[config.mk]
export PLATFORM = ihp-sg13g2
export DESIGN_NAME = deserializer_ni
export DESIGN_NICKNAME = d
export VERILOG_FILES = /design/src/rtl/deserializer_ni.sv
export SDC_FILE = /design/constraint.sdc
export NUM_CORES = 1
export LEC_CHECK = 0
export BUFFER_PORTS_ARGS = -buffer_cell sg13g2_buf_1
export CAP_MARGIN = 15
export CORE_ASPECT_RATIO = 1.4
export CORE_UTILIZATION = 45
export CTS_BUF_LIST = sg13g2_buf_8
export DETAILED_ROUTE_END_ITERATION = 16
export GPL_TIMING_DRIVEN = 0
export PLACE_DENSITY = 0.69
export RECOVER_POWER = 50
export SYNTH_ARGS = -nofsm -noshare
export SYNTH_HDL_FRONTEND = slang
export SYNTH_SLANG_ARGS = --single-unit
[constraint.sdc]
create_clock -name clk -period 3.3 [get_ports clk]
set_clock_uncertainty 0.2 [all_clocks]
set_input_delay 0.66 -clock clk [delete_from_list [all_inputs] [get_ports clk]]
set_output_delay 0.66 -clock clk [all_outputs]
set_load 0.1 [all_outputs]
[src/rtl/deserializer_ni.sv]
// Ejection-side NI stage: reassembles typed flits into one wide message and hands it
// to the consumer over a valid/ready handshake. Define DESERIALIZER_NI_ERR_CNT_EN to build the error counter.
module deserializer_ni #(
  parameter int FLIT_SIZE      = 64,
  parameter int FLIT_TYPE_SIZE = 2,
  parameter int OUTPUT_WIDTH   = 256
) (
  input  logic                      clk,
  input  logic                      rst_p,
  input  logic                      req_in,
  input  logic [FLIT_SIZE-1:0]      data_in,
  input  logic [FLIT_TYPE_SIZE-1:0] data_type_in,
  input  logic                      BroadcastL2_VN0_in,
  output logic                      avail_out,
  output logic                      req_out,
  input  logic                      avail_in,
  output logic [OUTPUT_WIDTH-1:0]   data_out,
  output logic [3:0]                num_flits_out,
  output logic                      BroadcastL2_VN0_out,
  output logic                      protocol_err,
  output logic [15:0]               err_count
);

  localparam int NUM_FLITS_MAX = (OUTPUT_WIDTH + FLIT_SIZE - 1) / FLIT_SIZE;
  localparam int PTR_W         = $clog2(NUM_FLITS_MAX + 1);
  localparam int BUF_W         = NUM_FLITS_MAX * FLIT_SIZE;

  localparam logic [FLIT_TYPE_SIZE-1:0] FLIT_HEADER      = FLIT_TYPE_SIZE'(0);
  localparam logic [FLIT_TYPE_SIZE-1:0] FLIT_PAYLOAD     = FLIT_TYPE_SIZE'(1);
  localparam logic [FLIT_TYPE_SIZE-1:0] FLIT_TAIL        = FLIT_TYPE_SIZE'(2);
  localparam logic [FLIT_TYPE_SIZE-1:0] FLIT_HEADER_TAIL = FLIT_TYPE_SIZE'(3);

  typedef enum logic [1:0] {IDLE, COLLECT, HOLD} state_t;

  state_t             state_q, state_d;
  logic [PTR_W-1:0]   ptr_q, ptr_d;
  logic [BUF_W-1:0]   buf_q, buf_d;
  logic               bcast_q, bcast_d;
  logic               err_q, err_d;
  logic               is_header;

  // Handshakes: a flit moves on req_in & avail_out, a message on req_out & avail_in.
  assign avail_out           = (state_q != HOLD);
  assign req_out             = (state_q == HOLD);
  assign data_out            = buf_q[OUTPUT_WIDTH-1:0];
  assign num_flits_out       = 4'(ptr_q);
  assign BroadcastL2_VN0_out = bcast_q;
  assign protocol_err        = err_q;
  assign is_header           = (data_type_in == FLIT_HEADER) || (data_type_in == FLIT_HEADER_TAIL);

  always_comb begin
    state_d = state_q;
    ptr_d   = ptr_q;
    buf_d   = buf_q;
    bcast_d = bcast_q;
    err_d   = 1'b0;
    case (state_q)
      IDLE, COLLECT: begin
        if (req_in) begin
          if (is_header) begin
            // A header always restarts assembly; one arriving mid-message is a framing error.
            err_d   = (state_q == COLLECT);
            buf_d   = '0;
            buf_d[FLIT_SIZE-1:0] = data_in;
            ptr_d   = PTR_W'(1);
            bcast_d = BroadcastL2_VN0_in;
            state_d = (data_type_in == FLIT_HEADER_TAIL) ? HOLD : COLLECT;
          end else if (state_q == IDLE) begin
            err_d = 1'b1;
          end else begin
            if (ptr_q < PTR_W'(NUM_FLITS_MAX)) begin
              for (int k = 0; k < NUM_FLITS_MAX; k++) begin
                if (ptr_q == PTR_W'(k)) buf_d[k*FLIT_SIZE +: FLIT_SIZE] = data_in;
              end
              ptr_d = ptr_q + PTR_W'(1);
            end else begin
              err_d = 1'b1;
            end
            if (data_type_in == FLIT_TAIL) state_d = HOLD;
          end
        end
      end
      HOLD: begin
        if (avail_in) state_d = IDLE;
      end
      default: state_d = IDLE;
    endcase
  end

  always_ff @(posedge clk) begin
    if (rst_p) begin
      state_q <= IDLE;
      ptr_q   <= '0;
      buf_q   <= '0;
      bcast_q <= 1'b0;
      err_q   <= 1'b0;
    end else begin
      state_q <= state_d;
      ptr_q   <= ptr_d;
      buf_q   <= buf_d;
      bcast_q <= bcast_d;
      err_q   <= err_d;
    end
  end

`ifdef DESERIALIZER_NI_ERR_CNT_EN
  logic [15:0] err_cnt_q;

  // Counts on the same edge that raises protocol_err, so the two stay aligned.
  always_ff @(posedge clk) begin
    if (rst_p) begin
      err_cnt_q <= '0;
    end else if (err_d && (err_cnt_q != 16'hFFFF)) begin
      err_cnt_q <= err_cnt_q + 16'd1;
    end
  end

  assign err_count = err_cnt_q;
`else
  assign err_count = '0;
`endif

endmodule

Yosys cells after proc, flatten, opt, wreduce, memory -nomap -nowiden
Cells that the tools add are included.
W data, S select, Z words.
{"block": "classes", "mux": 20, "reduce_logical": 18, "n_bitwise": 2, "eq_ne": 13, "add_sub_neg": 1, "magnitude_cmp": 1}
{"operator": "$mux W256", "n": 3}
{"operator": "$mux W64", "n": 4}
{"operator": "$reduce_and A5 Y1", "n": 4}
{"operator": "$mux W2", "n": 6}
{"operator": "$reduce_bool A2 Y1", "n": 5}
{"operator": "$mux W3", "n": 3}
{"operator": "$reduce_and A4 Y1", "n": 2}
{"operator": "$eq A2 B2 Y1 const B", "n": 3}
{"operator": "$eq A3 B2 Y1 const B", "n": 2}
{"operator": "$ne A2 B2 Y1 const B", "n": 3}
{"operator": "$ne A3 B3 Y1 const B", "n": 2}
{"operator": "$logic_not A2 Y1", "n": 2}
{"operator": "$pmux W2 S2", "n": 1}
{"operator": "$add A3 B1 Y3 const B", "n": 1}
{"operator": "$eq A3 B1 Y1 const B", "n": 1}
{"operator": "$logic_not A3 Y1", "n": 1}
{"operator": "$lt A3 B3 Y1 const B", "n": 1}
{"operator": "$mux W1", "n": 3}
{"operator": "$reduce_and A3 Y1", "n": 1}
{"operator": "$reduce_or A3 Y1", "n": 1}
{"operator": "$eq A2 B1 Y1 const B", "n": 1}
{"operator": "$ne A2 B1 Y1 const B", "n": 1}
{"operator": "$not A1 Y1", "n": 2}
{"operator": "$reduce_or A2 Y1", "n": 1}
{"operator": "$logic_or A1 B1 Y1", "n": 1}
{"block": "totals", "elab_cells": 63, "regBits": 263, "out_inout_bits": 280, "inputBits": 71}

Depth between registers and ports, before layout
{"block": "logic_depth", "depth_word": 6, "ltp_mapped": 8}

Worst setup path after synthesis
OpenSTA, ideal clock, no wires.
{"block": "synth_path", "kind": "register to output", "startpoint": "register state_q[0]", "endpoint": "output port req_out", "setup_slack_ps": 1125, "required_ps": 2440, "path_stages_with_launch": 4, "path_buffers": 1, "t_arrival_ps": 1315, "cell_sequence": "dfrbpq_1 > buf_4 > nand2b_1 > inv_1"}
{"block": "synth_via", "elab_chain_cells": 1}
{"element": "start: declaration", "line_no": "35", "source": "state_t state_q, state_d;"}
{"element": "start signal: assignment", "line_no": "98", "source": "state_q <= state_d;"}
{"element": "$eq A2 B2 Y1", "line_no": "44", "source": "assign req_out = (state_q == HOLD);"}
{"element": "end: declaration", "line_no": "15", "source": "output logic req_out,"}
Every way passes these cells.

Worst setup path in the final report
{"block": "layout_path", "startpoint": "input port rst_p", "endpoint": "register buf_q[180], in the netlist data_out[180]"}
{"element": "start: declaration", "line_no": "9", "source": "input logic rst_p,"}
{"element": "end signal: assignment", "line_no": "100", "source": "buf_q <= buf_d;"}
{"element": "end: declaration", "line_no": "37", "source": "logic [BUF_W-1:0] buf_q, buf_d;"}
No word-level cell between the ends.

==> metrics.md <==
| Metric | Value |
|---|---|
| Outcome | `finished clean` |
| Worst reg2reg setup slack | `1.23 ns` |
| Max-cap check violation count | `0` |
| Share of synthesized area occupied by flip-flops and latches | `60.0%` |
| Ranking of synthesized cells by area | `sg13g2_dfrbpq_1, sg13g2_o21ai_1, sg13g2_nor2b_1, sg13g2_nand3_1, sg13g2_mux2_1` |
| Antenna violations before repair | `0` |
| Path class of the lowest-slack min-delay path | `flip-flop to flip-flop` |
| Clock transition time at the flip-flop clock pins of the worst setup and hold paths | `0.03 ns` |
| Area share of the largest cell type after synthesis | `60.0%` |
| Post-synthesis instance area | `21500 um2` |
| Combinational share of power | `10.0%` |
| Root buf cell | `sg13g2_buf_8` |
| Reg2Reg Depth | `8` |
| Area added between synthesis and finish | `29.4%` |
| Main synth FF type | `sg13g2_dfrbpq_1` |
| Tightest slew margin relative to the limit | `77.6%` |
| Tap Count | `0` |
| Switch Pwr | `0.00136 W` |
| Worst hold slack after final layout | `0.0880 ns` |
| Area of the die | `roughly 64000 um2` |
| Mean area per synthesized cell | `approximately 19 um2` |
| Transition time at the pin with the least slew margin | `0.562 ns` |
| Effective utilization at floorplan | `45.3%` |
| Via count of the first global-routing pass | `approximately 11000` |
| Dpl hpwl | `47800 um` |
| Top Ports | `351` |
| Overall fraction of global-route tracks in use | `11.7%` |
| Required time of the critical path | `roughly 3.3 ns` |
| Overall power after layout | `0.00704 W` |
| Wire length of the first global-routing pass | `84400 um` |
| Leakage power total | `1360 nW` |
| Horizontal die dimension | `roughly 220 um` |
| Clock share of power | `between 20% and 30%` |
| Fin. max-slew vios | `0` |
| Hold Buf Count CTS | `0` |
| Worst setup path category | `primary input to flip-flop` |
| Post-DR wirelength/cell | `between 30 and 40 um` |
| CTS sink count | `about 260` |
| Synth cell count leaders | `sg13g2_dfrbpq_1, sg13g2_o21ai_1, sg13g2_nor2b_1` |
| DRC Markers | `0` |
| Post_cts resized | `0` |
| Most instantiated library cell after synthesis | `sg13g2_dfrbpq_1` |
| Number of CTS-inserted buffers | `42` |
| Worst reg2reg endpoint | `data_out[39]` |
| Worst Path Arrival | `2.64 ns` |
| Warnings from Yosys | `1` |
| Total overflow reported by the global router | `0` |
| Fraction of layout cells with a size suffix above 1 | `6.61%` |
| Max Freq | `372 MHz` |
| Min cycle time layout | `2.69 ns` |
| Launch point of the worst path | `rst_p` |
| Placer's final routability congestion estimate | `roughly 0.58` |
| Number of nets with antenna violations after routing | `0` |
| Final hold vios | `0` |
| Max VDD drop | `4.95 mV` |
| Ant. Diodes | `0` |
| Filler Cells Inserted | `2591` |
| Number of buffers on the longest clock path | `3` |
| Skew-Pair Late Insertion Delay | `about 0.28 ns` |
| Total Wirelength | `about 58000 um` |
| Unique cell type count in the Yosys netlist | `27` |
| RSZ-0062 raised after global routing | `false` |
| Final nets | `1957` |
| Period utilisation layout | `81.5%` |
| Total cell area at the placement stage | `between 20000 and 30000 um2` |
| Router iterations before antenna repair | `7` |
| Post-CTS repair timing setup buffer count | `0` |
| Clock tree from TritonCTS | `built` |
| Layout Utilization | `58.6%` |
| Total of buffers placed on input and output ports | `333` |
| Library cell with the largest summed area after synthesis | `sg13g2_dfrbpq_1` |
| Switch share | `19.3%` |
| Final total negative setup slack | `0 ns` |
| Final design area excluding fillers | `between 20000 and 30000 um2` |
| Post-DR vias/cell | `5.43` |
| Max-fanout violation count | `0` |
| Termination of the worst setup path | `data_out[180]` |
| Startpoint kind of the worst setup timing path | `primary input` |
| Power Internal | `between 0.005 and 0.006 W` |
| Kind of end point of the critical path | `flip-flop` |
| Vertical extent of the die | `293 um` |
| Total core area | `47400 um2` |
| Routed vias | `10300` |
| Count of endpoints failing setup in the final report | `0` |
| Maximum number of pins on one net before global-route repair | `11` |
| Synth Register Bits | `263` |
| Max FO, Critical Path | `8` |
| Depth of the CTS H-tree | `3` |
| Reg power frac | `a little over three fifths` |
| R2R Path Start | `ptr_q[2]` |
| Areal power density over the cells | `roughly 250 nW/um2` |
| Std-Cell Rows | `68` |
| Number of DRC violations after detailed-routing iteration 0 | `624` |
| Post-synthesis instance total | `1132` |
worst min path at each step:
stage / start / end / cells past startpoint
after floorplan: state_q[1] / state_q[0] / 1
after global placement: data_out[209] / data_out[209] / 2
after detailed placement: data_out[85] / data_out[85] / 2
after CTS: data_out[85] / data_out[85] / 2
after global routing: data_out[203] / data_out[203] / 2
final: data_out[223] / data_out[223] / 2
through the flow:
stage	std cells	worst slack, ns
after floorplan	1410	1.13
after global placement	1743	1.08
after detailed placement	1841	0.252
after CTS	1891	0.559
after global routing	1892	0.384
final	1892	0.612
flip-flops by register name, summed over array words and instances, names as in the netlist:
signal and count:
data_out 256, protocol_err 1, BroadcastL2_VN0_out 1, ptr_q 3, state_q 2
layer usage:
layer   vias to the layer above  GRT usage (%)  share of wire [%]  routed length (um)
Metal3                      224           17.7                 43               25200
Metal5                        -              0             0.0034                   2
Metal4                        4          0.647                3.6                2100
Metal2                     4760           29.7                 53               30900
Metal1                     5295              -                  -                   -
cell type report:
class / instances / area (um2) / area share [%]
buffer: 120 / 1420 / 5.13
sequential: 263 / 12900 / 46.4
inverter: 2 / 10.9 / 0.0392
clock inverter: 1 / 5.44 / 0.0196
timing repair buffer: 432 / 3140 / 11.3
clock buffer: 49 / 1160 / 4.16
multi-input combinational: 745 / 7130 / 25.7
tie: 280 / 2030 / 7.32
logic make-up (layout without fill, tap and decap cells):
group | after synthesis | after routing | synth area share, %
mux | 64 | 64 | 5.41
other cells | 2 | 280 | 0.0676
buf+inv | 122 | 604 | 6.69
xor+xnor | 2 | 2 | 0.135
flops | 263 | 263 | 60.0
compound gates | 266 | 266 | 11.3
simple gates | 413 | 413 | 16.4
critical path, stage by stage:
cell,delay [ns]
sg13g2_buf_1,0.07
sg13g2_buf_1,0.14
sg13g2_buf_1,0.32
sg13g2_buf_2,0.22
sg13g2_buf_1,0.26
sg13g2_buf_2,0.18
sg13g2_buf_1,0.28
sg13g2_buf_1,0.19
sg13g2_buf_1,0.23
sg13g2_a21oi_1,0.08
placed cells by master, fill, tap and decap left out:
cell type and instances:
sg13g2_xor2_1 1, sg13g2_o21ai_1 196, sg13g2_dfrbpq_1 263, sg13g2_nor2_1 5
sg13g2_tielo 17, sg13g2_buf_4 34, sg13g2_and2_1 2, sg13g2_buf_8 65
sg13g2_tiehi 263, sg13g2_buf_2 25, sg13g2_buf_1 477, sg13g2_a21oi_1 70
sg13g2_mux2_1 64, sg13g2_nand4_1 1, sg13g2_nor2b_1 132, sg13g2_or3_1 1
sg13g2_nand2_1 129, sg13g2_nand3b_1 1, sg13g2_xnor2_1 1, sg13g2_nor3_1 4
sg13g2_and4_1 1, sg13g2_inv_1 3, sg13g2_nor4_1 2, sg13g2_nor2b_2 1
sg13g2_nand2b_1 5, sg13g2_nand3_1 129
power by group through the flow:
| stage | combinational [W] | sequential (W) | clock (W) |
|---|---|---|---|
| after floorplan | 0.000322 | 0.00464 | 0 |
| after global placement | 0.000661 | 0.00444 | 0 |
| after detailed placement | 0.000699 | 0.00445 | 0 |
| after CTS | 0.000702 | 0.00440 | 0.00194 |
| after global routing | 0.000751 | 0.00440 | 0.00206 |
| final | 0.000705 | 0.00440 | 0.00193 |
Note: power is estimated with default switching activity, not from simulation.
